## src/rtl/ide_multi_port_ctrl.sv

```systemverilog
// ide_multi_port_ctrl: multi-channel 68000-to-IDE PIO glue with timed strobes,
// per-channel interrupt pending/enable/force registers and an activity LED stretcher.
module ide_multi_port_ctrl #(
   parameter int         NCH        = 2,
   parameter logic [7:0] BASE       = 8'hDA,
   parameter int         SETUP_CYC  = 1,
   parameter int         STROBE_CYC = 3,
   parameter int         LED_HOLD   = 16
) (
   input  logic             cpuclk7,
   input  logic             n_reset_clocked,
   input  logic             nas,
   input  logic             r_w,
   input  logic [11:0]      AH,
   input  logic [2:0]       AL,
   input  logic [15:0]      d_in,
   output logic [15:0]      d_out,
   output logic             d_oe,
   input  logic [15:0]      dd_in,
   output logic [15:0]      dd_out,
   output logic             dd_oe,
   input  logic [NCH-1:0]   ide_intrq,
   input  logic [NCH-1:0]   ndasp,
   output logic [2*NCH-1:0] cs_n,
   output logic [2:0]       da,
   output logic             nior,
   output logic             niow,
   output logic             dtack,
   output logic             int2,
   output logic             led_n
);
   typedef enum logic [2:0] {IDLE, SETUP, STROBE, REG, ACK} state_t;
   state_t state;
   logic as1, as_s, rw;
   logic [3:0] cnt;
   logic [1:0] sel;
   logic base_hit, tf_hit, reg_hit, wr;
   logic [NCH-1:0] pending, enable, frc, irq1, irq_s, src, src_d, rise, clr, dasp1, dasp_s;
   logic [15:0] rd;
   logic [7:0] led_cnt;
   // AH carries A[23:12], so the window byte is AH[11:4] and A15 is AH[3]
   assign base_hit = AH[11:4] == BASE;
   assign tf_hit   = base_hit && !AH[3] && int'(AH[2:1]) < NCH;
   assign reg_hit  = base_hit && AH[3];
   assign dd_out   = {d_in[7:0], d_in[15:8]};
   assign wr       = state == REG && as_s && !rw;
   assign src      = irq_s | frc;
   assign rise     = src & ~src_d;
   assign clr      = (wr && sel == 2'd0) ? d_in[8+:NCH] : '0;
   assign led_n    = led_cnt == 8'd0;
   always_comb begin
      rd = sel == 2'd0 ? {{(8-NCH){1'b0}}, pending, 8'h00} :
           sel == 2'd1 ? {{(8-NCH){1'b0}}, enable, 8'h00} :
           sel == 2'd2 ? {{(8-NCH){1'b0}}, frc, 8'h00} :
                         {4'(NCH), 4'h2, 8'h00};
   end
   always_ff @(posedge cpuclk7 or negedge n_reset_clocked) begin
      if (!n_reset_clocked) begin
         as1 <= 1'b0;
         as_s <= 1'b0;
         irq1 <= '0;
         irq_s <= '0;
         src_d <= '0;
         dasp1 <= '1;
         dasp_s <= '1;
      end else begin
         as1 <= !nas;
         as_s <= as1;
         irq1 <= ide_intrq;
         irq_s <= irq1;
         src_d <= src;
         dasp1 <= ndasp;
         dasp_s <= dasp1;
      end
   end
   always_ff @(posedge cpuclk7 or negedge n_reset_clocked) begin
      if (!n_reset_clocked) begin
         state <= IDLE;
         cnt <= '0;
         rw <= 1'b1;
         sel <= '0;
         cs_n <= '1;
         da <= 3'b111;
         nior <= 1'b1;
         niow <= 1'b1;
         dtack <= 1'b0;
         d_oe <= 1'b0;
         dd_oe <= 1'b0;
         d_out <= '0;
      end else if (state != IDLE && !as_s) begin
         // covers both the normal end of cycle and an abort
         state <= IDLE;
         cs_n <= '1;
         da <= 3'b111;
         nior <= 1'b1;
         niow <= 1'b1;
         dtack <= 1'b0;
         d_oe <= 1'b0;
         dd_oe <= 1'b0;
      end else begin
         case (state)
            IDLE:
               if (as_s && tf_hit) begin
                  state <= SETUP;
                  cs_n <= ~((2*NCH)'(1) << {AH[2:1], AH[0]});
                  da <= AL;
                  rw <= r_w;
                  dd_oe <= !r_w;
                  cnt <= 4'(SETUP_CYC - 1);
               end else if (as_s && reg_hit) begin
                  state <= REG;
                  rw <= r_w;
                  sel <= AH[1:0];
               end
            SETUP:
               if (cnt == 4'd0) begin
                  state <= STROBE;
                  nior <= !rw;
                  niow <= rw;
                  cnt <= 4'(STROBE_CYC - 1);
               end else cnt <= cnt - 4'd1;
            STROBE:
               if (cnt == 4'd0) begin
                  state <= ACK;
                  nior <= 1'b1;
                  niow <= 1'b1;
                  dtack <= 1'b1;
                  d_oe <= rw;
                  if (rw) d_out <= {dd_in[7:0], dd_in[15:8]};
               end else cnt <= cnt - 4'd1;
            REG: begin
               state <= ACK;
               dtack <= 1'b1;
               d_oe <= rw;
               if (rw) d_out <= rd;
            end
            default: ;
         endcase
      end
   end
   always_ff @(posedge cpuclk7 or negedge n_reset_clocked) begin
      if (!n_reset_clocked) begin
         pending <= '0;
         enable <= '0;
         frc <= '0;
         int2 <= 1'b0;
         led_cnt <= '0;
      end else begin
         pending <= (pending & ~clr) | rise;
         if (wr && sel == 2'd1) enable <= d_in[8+:NCH];
         if (wr && sel == 2'd2) frc <= d_in[8+:NCH];
         int2 <= |(pending & enable);
         led_cnt <= (!(&dasp_s) || state == STROBE) ? 8'(LED_HOLD) : led_cnt - {7'd0, led_cnt != 8'd0};
      end
   end
endmodule

```

## config.mk

```make
export PLATFORM = asap7
export DESIGN_NAME = ide_multi_port_ctrl
export DESIGN_NICKNAME = d
export VERILOG_FILES = /design/src/rtl/ide_multi_port_ctrl.sv
export SDC_FILE = /design/constraint.sdc
export NUM_CORES = 1
export LEC_CHECK = 0
export ABC_AREA = 1
export BUFFER_PORTS_ARGS = -buffer_cell BUFx2_ASAP7_75t_R
export CAP_MARGIN = 20
export CORE_MARGIN = 1
export CORE_UTILIZATION = 45
export CORNER = TC
export CTS_CLUSTER_DIAMETER = 10
export CTS_CLUSTER_SIZE = 28
export DETAILED_ROUTE_END_ITERATION = 8
export GPL_TIMING_DRIVEN = 0
export PLACE_DENSITY = 0.81
export SYNTH_ARGS = -nofsm -noshare
export SYNTH_HDL_FRONTEND = slang
export SYNTH_SLANG_ARGS = --single-unit
```

## constraint.sdc

```tcl
# times in ps, capacitances in fF
create_clock -name cpuclk7 -period 310 [get_ports cpuclk7]
set_clock_uncertainty 5 [all_clocks]
set_input_delay 15.5 -clock cpuclk7 [delete_from_list [all_inputs] [get_ports cpuclk7]]
set_output_delay 15.5 -clock cpuclk7 [all_outputs]
set_load 5 [all_outputs]
```

==> results of run 1 <==
final cells by class:
cell class	instances	area (µm²)
Fill cell	595	41.8
Sequential cell	65	24.6
Multi-Input combinational cell	217	21.9
Timing Repair Buffer	160	12.2
Inverter	72	3.22
Tie cell	65	2.84
Tap cell	78	2.27
Buffer	23	2.01
Clock buffer	11	1.30
Clock inverter	5	0.452
cell usage after synthesis:
master       instances
NAND3x1              1
AND2x2              13
AO22x1               2
OAI22x1              1
AOI211x1             1
AOI22x1              3
INVx2                1
AOI21x1             17
TIEHIx1              1
BUFx2               20
NOR3x1               1
AO21x1              20
OR3x2                1
DFFASRHQNx1         65
NAND2x1             54
AND3x1               6
OA21x2               5
OAI21x1             46
AND4x1               3
BUFx12f              1
INVx5                1
BUFx6f               2
OR2x2                1
NOR2x1              29
NAND2x2              2
OR4x1                3
INVx1               70
OR3x1                4
AND2x4               1
NOR2x2               3
sequential cells by signal (all words and copies together) (netlist names), 2 cells and up:
| signal | count |
|---|---|
| cnt | 4 |
| cs_n | 4 |
| d_out | 16 |
| da | 3 |
| dasp1 | 2 |
| dasp_s | 2 |
| enable | 2 |
| frc | 2 |
| irq1 | 2 |
| irq_s | 2 |
| led_cnt | 8 |
| pending | 2 |
| sel | 2 |
| src_d | 2 |
| state | 3 |
cell families (layout without fill, tap and decap cells):
| kind of cell | count (synthesis) | count (layout) | share of synthesized area |
|---|---|---|---|
| AO/OA/AOI/OAI | 95 | 95 | 0.205 |
| buffers and inverters | 95 | 271 | 0.101 |
| flip-flops | 65 | 65 | 0.476 |
| other | 1 | 65 | 0.000844 |
| AND/OR/NAND/NOR | 122 | 122 | 0.218 |
path summary, 6_finish.rpt:
check	from	endpoint	cells past startpoint
worst max-delay path	cnt[0]	d_out[4]	8
worst min-delay path	r_w	dd_oe	5
worst max register to register	cnt[0]	d_out[4]	8
worst min register to register	as1	as_s	1
max in group asynchronous	n_reset_clocked	da[0]	6
min in group asynchronous	n_reset_clocked	led_cnt[1]	5
worst max-delay path, delay by kind of cell (launching register included):
kind / cells / cell delay (ps)
flops: 1 / 85
compound gates: 3 / 53
buf+inv: 2 / 63
simple gates: 3 / 69
power groups by stage:
stage / Clock, W / Combinational, W / Sequential (W)
after floorplan: 0 / 0.000473 / 0.000341
after global placement: 0 / 0.000573 / 0.000344
after detailed placement: 0 / 0.000581 / 0.000346
after CTS: 0.000182 / 0.000596 / 0.000340
after global routing: 0.000190 / 0.000626 / 0.000342
final: 0.000180 / 0.000597 / 0.000339
layer usage:
layer  vias to the layer above  wire [µm]  GRT usage
M2                        2071        343      0.160
M3                         216        491      0.159
M4                          57        100     0.0300
M7                           -          0          0
M6                           0          0          0
M5                           0         35     0.0214
M1                        1573          -          -
through the flow:
step	instances	instance area (µm²)
2_1_floorplan	442	54.6
3_3_place_gp	606	63.2
3_5_place_dp	606	63.2
4_1_cts	688	69.7
5_1_grt	696	70.8
6_report	696	70.8
cells in the final DEF, fill, tap and decap left out, drive strengths merged, types with 5 or more instances in the layout:
cell,synthesis,final
AOI21,17,17
BUF,23,194
OR3,5,5
OAI21,46,46
AND3,6,6
NAND2,56,56
OA21,5,5
NOR2,32,32
AO21,20,20
DFFASRHQN,65,65
INV,72,77
TIEHI,1,65
AND2,14,14
==> qor.csv, run 1 <==
stage,metric,value,unit
grt,vias in the first global route,3955,
job,max-cap violations,0,
power_and_ir_drop,cell leakage power,48.3,nW
sta,Max Clk Rate,3330,MHz
power_and_ir_drop,Sequential Power Share,0.304,
sta,Period minus WS final,300,ps
placement,Place WS,12.2,ps
drt,drt total wl,971,µm
grt,pin count of the biggest net entering global routing,66,
sta,Worst Slack Setup Final,10.0,ps
logic_synthesis,area share of the largest cell type after synthesis,0.476,
critical_path,critical path cell sequence,"NAND2x2, NOR2x2, NAND2x1, AO21x1, BUFx6f, BUFx2, OAI21x1, OAI21x1",
sta,Slew @ Worst Pin,79.0,ps
sta,unrepaired setup endpoints after global routing,no,
critical_path,kind of critical path,flop to flop,
sta,Slew headroom,0.753,
critical_path,element type at the critical path end,flop,
cts,post-CTS sizing,0,
die,Die Span Y,12.7,µm
sta,Hold WS,2.81,ps
sta,Slew Limit Fails,0,
logic_synthesis,Synth area leaders,"DFFASRHQNx1, OAI21x1, NAND2x1",
sta,Final period util,0.968,
cells_and_area,area grow syn2layout,36.6,%
critical_path,reg2reg setup slack,10,ps
logic_synthesis,syn_area_per_cell,0.137,µm²
logic_synthesis,Yosys top cell by area,DFFASRHQNx1,
die,Initial Utilization,0.460,
placement,Placer Congestion,0.520,
die,row count,39,
power_and_ir_drop,part of the power in combinational logic,0.535,
cells_and_area,share of the core filled with cells,0.629,
cts,hold buffers post-CTS,66,
power_and_ir_drop,internal power,0.000603,W
cells_and_area,nets,668,
placement,DP HPWL,756,µm
drt,DRC violations left,0,
grt,GRT Total Usage,0.0759,
critical_path,Critical Path Max Stage Delay,85,ps
cells_and_area,Ant. Diodes,0,
sta,Fin Setup TNS,0,ps
logic_synthesis,Seq cells post-synth,65,
power_and_ir_drop,peak supply drop,0.00721,V
drt,vias post-DR,3917,
sta,Final Setup Violations,0,
grt,global-route wire length before repair,1660,µm
power_and_ir_drop,switching share of power,0.460,
power_and_ir_drop,Power Total,0.00112,W
cts,TritonCTS clock tree,done,
cts,number of CTS-inserted buffers,9,
die,full die area,162,µm²
cts,"Clk Latency, worst-skew pair",62,ps
cts,clk sink count,65,
critical_path,CP max FO,10,
cts,Root Driver,BUFx4,
grt,grt ovf,0,
die,IO Count,101,
worst_hold_path,worst hold path class,input port to flop,
critical_path,slowest CP cell,DFFASRHQNx1,
sta,final hold viol count,0,
logic_synthesis,post-synth cell types,30,
die,core area,113,µm²
logic_synthesis,Mapped Cells,378,
power_and_ir_drop,Psw,0.000513,W
drt,Antenna Nets Post-Route,0,
critical_path,CP required,349,ps
cts,postcts setup bufs,0,
logic_synthesis,cell area after synthesis,51.8,µm²
outcome,status,"finished, final reports clean",
cells_and_area,fraction of final layout cells sized beyond drive strength 1,0.367,
die,die span in x,12.7,µm
drt,DR iter-0 viols,37,
placement,port bufs,86,
critical_path,Worst setup SP type,flop,
power_and_ir_drop,Power Dens Cells,15800,nW/µm²
logic_synthesis,Synth Warn #,1,
drt,wire per inst,1.40,µm
power_and_ir_drop,Clock power frac,0.161,
cts,clock-pin slew on the worst setup and hold paths,23,ps
critical_path,critical path's most frequent cell,OAI21x1,
drt,total iterations of the first detailed-routing run,3,
logic_synthesis,sequential area share after synthesis,0.476,
cts,clock buffer depth,2,
critical_path,CP arrival,339,ps
drt,Vias/cell,5.63,
cts,htree depth,3,
Power figures use the tool's default switching activity.
==> run 2: changes to the inputs <==
--- a/config.mk
+++ b/config.mk
@@ -7,15 +7,17 @@
 export LEC_CHECK = 0
 export ABC_AREA = 1
 export BUFFER_PORTS_ARGS = -buffer_cell BUFx2_ASAP7_75t_R
-export CAP_MARGIN = 20
+export CAP_MARGIN = 30
+export CELL_PAD_IN_SITES_DETAIL_PLACEMENT = 0
+export CELL_PAD_IN_SITES_GLOBAL_PLACEMENT = 2
 export CORE_MARGIN = 1
-export CORE_UTILIZATION = 45
+export CORE_UTILIZATION = 35
 export CORNER = TC
 export CTS_CLUSTER_DIAMETER = 10
-export CTS_CLUSTER_SIZE = 28
+export CTS_CLUSTER_SIZE = 16
 export DETAILED_ROUTE_END_ITERATION = 8
 export GPL_TIMING_DRIVEN = 0
-export PLACE_DENSITY = 0.81
+export PLACE_DENSITY = 0.93
 export SYNTH_ARGS = -nofsm -noshare
 export SYNTH_HDL_FRONTEND = slang
 export SYNTH_SLANG_ARGS = --single-unit
==> qor.csv, run 2 (same netlist as run 1, synthesis figures left out) <==
stage,metric,value,unit
drt,WL M3,486,µm
drt,total iterations of the first detailed-routing run,3,
sta,Max Clk Rate,3390,MHz
drt,Vias/cell,5.50,
power_and_ir_drop,Power Dens Cells,15700,nW/µm²
critical_path,CP required,349,ps
die,die span in x,14.2,µm
sta,final hold viol count,0,
die,core area,144,µm²
drt,vias post-DR,3907,
die,row count,44,
drt,Antenna Nets Post-Route,0,
cells_and_area,fill cell count,784,
sta,Slew headroom,0.734,
placement,Placer Congestion,0.550,
cts,"Clk Latency, worst-skew pair",62,ps
cts,postcts setup bufs,0,
cells_and_area,max reg flops,16,
drt,drt total wl,1020,µm
cells_and_area,fraction of final layout cells sized beyond drive strength 1,0.374,
cells_and_area,Final Cell Area,71.6,µm²
cts,clock buffer depth,2,
sta,Final Setup Violations,0,
critical_path,CP max FO,10,
job,max-cap violations,0,
grt,global route hottest layer,M2,
die,full die area,201,µm²
die,Die Span Y,14.2,µm
sta,Period minus WS final,295,ps
cells_and_area,area grow syn2layout,38.2,%
critical_path,slowest CP cell,DFFASRHQNx1,
cells_and_area,most frequent cells in the layout,"BUFx2, INVx1, DFFASRHQNx1, TIEHIx1, NAND2x1",
sta,Fin Setup TNS,0,ps
critical_path,element type at the critical path end,flop,
critical_path,Critical Path Max Stage Delay,83,ps
grt,grt ovf,0,
sta,Final period util,0.952,
drt,DRC violations left,0,
outcome,status,"finished, final reports clean",
power_and_ir_drop,peak supply drop,0.00360,V
drt,wire per inst,1.43,µm
critical_path,critical path's most frequent cell,OAI21x1,
grt,grt M2 use,0.139,
cells_and_area,"commonest non-fill, non-tap cell in the layout",BUFx2,
cells_and_area,Ant. Diodes,0,
cts,htree depth,3,
placement,placed inst area,64.1,µm²
cts,Root Driver,BUFx4,
sta,Slew @ Worst Pin,85.2,ps
cts,clock-pin slew on the worst setup and hold paths,21,ps
grt,GRT Total Usage,0.0657,
placement,DP HPWL,788,µm
power_and_ir_drop,cell leakage power,48.9,nW
cells_and_area,Largest Register,d_out,
cts,TritonCTS clock tree,done,
die,IO Count,101,
placement,port bufs,86,
die,Initial Utilization,0.361,
critical_path,critical path cell sequence,"NAND2x2, NOR2x2, NAND2x1, AO21x1, BUFx6f, BUFx2, OAI21x1, OAI21x1",
critical_path,Worst setup SP type,flop,
grt,M3 Use GR,0.127,
worst_hold_path,hold path cells,5,
grt,GR Util M4,0.0278,
cells_and_area,nets,673,
sta,unrepaired setup endpoints after global routing,no,
grt,vias in the first global route,3848,
drt,DR iter-0 viols,65,
worst_hold_path,worst hold path class,input port to flop,
drt,DRT M2 WL,385,µm
critical_path,CP arrival,334,ps
cells_and_area,top flop regs,"d_out x16, led_cnt x8",
critical_path,FF-to-FF path depth,8,
sta,Slew Limit Fails,0,
grt,pin count of the biggest net entering global routing,28,
grt,global-route wire length before repair,1680,µm
cts,number of CTS-inserted buffers,9,
cts,clk sink count,65,
drt,M4 Routed Length,96,µm
critical_path,kind of critical path,flop to flop,
[run 2: final cells by class]
| cell class | instances | area [µm²] | share of cell area |
|---|---|---|---|
| multi-input cells | 217 | 21.9 | 0.306 |
| clock buffers | 15 | 1.79 | 0.0251 |
| plain buffers | 23 | 2.01 | 0.0281 |
| tie cells | 65 | 2.84 | 0.0397 |
| repair buffers | 165 | 12.5 | 0.175 |
| well taps | 88 | 2.57 | 0.0358 |
| inverters | 72 | 3.22 | 0.0450 |
| clock inverters | 1 | 0.0729 | 0.00102 |
| flip-flops and latches | 65 | 24.6 | 0.344 |
[run 2: repair_timing]
action,in CTS,in global routing
hold buffers,73,4
endpoints found under the hold margin,54,4
endpoints found under the setup margin,0,2
gates resized for setup,0,1
[run 2: where the power goes]
group | switching, W | internal [W]
clock | 0.0000838 | 0.000105
combinational | 0.000379 | 0.000217
sequential | 0.0000359 | 0.000303
total | 0.000499 | 0.000625
[run 2: critical path, delay by kind of cell (launching register included)]
kind / cells / cell delay, ps
AOI/OAI and AO/OA: 3 / 52
buffers and inverters: 2 / 63
and+or+nand+nor: 3 / 70
DFF: 1 / 83
[run 2: metal layers]
metal	share of wire	vias up
M3	0.48	183
M4	0.094	66
M5	0.050	0
M2	0.38	2075
M1	-	1583
M7	0	-
M6	0	0
[run 2: stage by stage]
stage	std cells	hold WS, ps	power, W	setup WS (ps)	util
2_1_floorplan	442	-16.2	0.000814	32.9	-
3_3_place_gp	616	15.9	0.000922	15.7	0.442
3_5_place_dp	618	16.0	0.000930	13.1	0.446
4_1_cts	707	0.425	0.00114	9.48	0.496
5_1_grt	711	0.122	0.00117	5.07	0.498
6_report	711	3.05	0.00112	14.8	0.498
[run 2: worst paths after layout]
kind	from	to	slack (ps)
max	cnt[0]	d_out[5]	15
min	dd_in[14]	d_out[6]	3
max in group asynchronous	n_reset_clocked	d_out[15]	237
min reg2reg	dasp1[1]	dasp_s[1]	42
min in group asynchronous	n_reset_clocked	dtack	15
max reg2reg	cnt[0]	d_out[5]	15
==> run 3: changes to the inputs <==
--- a/config.mk
+++ b/config.mk
@@ -18,6 +18,7 @@
 export DETAILED_ROUTE_END_ITERATION = 8
 export GPL_TIMING_DRIVEN = 0
 export PLACE_DENSITY = 0.93
+export SETUP_SLACK_MARGIN = 20.0
 export SYNTH_ARGS = -nofsm -noshare
 export SYNTH_HDL_FRONTEND = slang
 export SYNTH_SLANG_ARGS = --single-unit
==> qor.csv, run 3 (same netlist as run 1, synthesis figures left out) <==
stage,metric,value,unit
sta,Fin Setup TNS,0,ps
critical_path,reg2reg setup slack,30,ps
drt,DR iter-0 viols,67,
power_and_ir_drop,Power Total,0.00114,W
cts,clk sink count,65,
drt,DRC violations left,0,
critical_path,Worst setup SP type,flop,
outcome,status,"finished, final reports clean",
power_and_ir_drop,Sequential Power Share,0.296,
die,full die area,201,µm²
placement,Place WS,13.1,ps
power_and_ir_drop,internal power,0.000636,W
critical_path,FF-to-FF path depth,5,
cts,clock-pin slew on the worst setup and hold paths,21,ps
sta,Slew Limit Fails,0,
cells_and_area,fraction of final layout cells sized beyond drive strength 1,0.386,
sta,Slew @ Worst Pin,84.9,ps
cells_and_area,Largest Register,d_out,
power_and_ir_drop,cell leakage power,50.1,nW
placement,Placer Congestion,0.550,
sta,Max Clk Rate,3570,MHz
critical_path,CP arrival,317,ps
power_and_ir_drop,Psw,0.000503,W
cts,TritonCTS clock tree,done,
sta,unrepaired setup endpoints after global routing,no,
cells_and_area,Finished Layout Cells,717,
cells_and_area,top flop regs,"d_out x16, led_cnt x8",
sta,Worst Slack Setup Final,29.7,ps
critical_path,worst r2r src,state[2],
power_and_ir_drop,Power Dens Cells,15800,nW/µm²
placement,cell total after placement,618,
cells_and_area,nets,679,
cts,htree depth,3,
cells_and_area,fill cell count,792,
die,core area,144,µm²
worst_hold_path,hold endpoint,d_out[3],
cells_and_area,max reg flops,16,
critical_path,CP required,347,ps
die,Die Span Y,14.2,µm
worst_hold_path,worst hold path class,input port to flop,
cells_and_area,"commonest non-fill, non-tap cell in the layout",BUFx2,
critical_path,Worst Setup SP,state[2],
cts,"Clk Latency, worst-skew pair",62,ps
die,die span in x,14.2,µm
grt,global-route wire length before repair,1690,µm
grt,grt ovf,0,
job,max-cap violations,0,
sta,Final Setup Violations,0,
drt,Vias/cell,5.47,
drt,vias post-DR,3925,
cells_and_area,most frequent cells in the layout,"BUFx2, INVx1, DFFASRHQNx1, TIEHIx1, NAND2x1",
grt,GRT Total Usage,0.0659,
sta,Slew headroom,0.735,
die,row count,44,
sta,Final period util,0.904,
die,IO Count,101,
sta,Period minus WS final,280,ps
drt,wire per inst,1.43,µm
placement,port bufs,86,
critical_path,kind of critical path,flop to flop,
grt,vias in the first global route,3856,
critical_path,element type at the critical path end,flop,
grt,pin count of the biggest net entering global routing,28,
power_and_ir_drop,switching share of power,0.442,
power_and_ir_drop,part of the power in combinational logic,0.538,
cts,Root Driver,BUFx4,
placement,DP HPWL,788,µm
die,Initial Utilization,0.361,
critical_path,RR Endpoint,da[0],
power_and_ir_drop,Clock power frac,0.166,
drt,total iterations of the first detailed-routing run,3,
worst_hold_path,hold path cells,5,
cells_and_area,area grow syn2layout,39.3,%
cts,number of CTS-inserted buffers,9,
sta,final hold viol count,0,
worst_hold_path,Hold Startpoint,dd_in[11],
power_and_ir_drop,peak supply drop,0.00370,V
critical_path,CP max FO,10,
cts,clock buffer depth,2,
drt,drt total wl,1020,µm
cells_and_area,Ant. Diodes,0,
drt,Antenna Nets Post-Route,0,
## run 3: worst max path at each step
stage,endpoint,slack [ps],depth (start not counted)
3_5_place_dp,d_out[1],13,8
4_1_cts,d_out[5],21,9
2_1_floorplan,d_out[0],33,8
3_3_place_gp,d_out[8],16,8
6_report,da[0],30,5
5_1_grt,cs_n[3],21,7
## run 3: layout make-up
cell class                      count  area, µm²  share of cell area
Buffer                             23       2.04              0.0283
Clock buffer                       15       1.79              0.0248
Clock inverter                      1     0.0729             0.00101
Inverter                           72       3.28              0.0454
Multi-Input combinational cell    217       21.9               0.304
Sequential cell                    65       24.6               0.341
Tap cell                           88       2.57              0.0355
Tie cell                           65       2.84              0.0394
Timing Repair Buffer              171       13.0               0.181
## run 3: worst max-delay path, stage by stage, from the launching register on
cell	delay [ps]
DFFASRHQNx1	80
AND2x2	38
AOI21x1	22
BUFx2	47
NOR2x1	39
AOI22x1	23
## run 3: layer usage
layer / vias up / track usage / wire [µm]
M1: 1595 / - / -
M2: 2076 / 0.139 / 391
M3: 188 / 0.128 / 485
M4: 66 / 0.0280 / 96
M5: 0 / 0.0292 / 49
M6: 0 / 0 / 0
M7: - / 0 / 0
## run 3: repair_timing
| action | CTS | global route |
|---|---|---|
| hold buffers | 73 | 4 |
| gates resized for setup | 1 | 6 |
| hold endpoints to repair | 54 | 4 |
| setup endpoints to repair | 12 | 18 |
| pin swaps | 0 | 3 |
| setup buffers | 2 | 4 |
## run 3: power by group through the flow
stage          registers, W  logic (W)  clock network (W)
2_1_floorplan      0.000341   0.000473                  0
3_3_place_gp       0.000345   0.000578                  0
3_5_place_dp       0.000345   0.000585                  0
4_1_cts            0.000337   0.000609           0.000194
5_1_grt            0.000341   0.000646           0.000203
6_report           0.000337   0.000613           0.000189
## run 3: per-stage QoR
stage               instance area (µm²)  hold WS (ps)   util
floorplan                          54.6         -16.2      -
global placement                   63.5          15.9  0.442
detailed placement                 64.1          16.0  0.446
CTS                                71.5         0.425  0.497
global route                       72.2         0.122  0.502
finish                             72.2          2.78  0.502
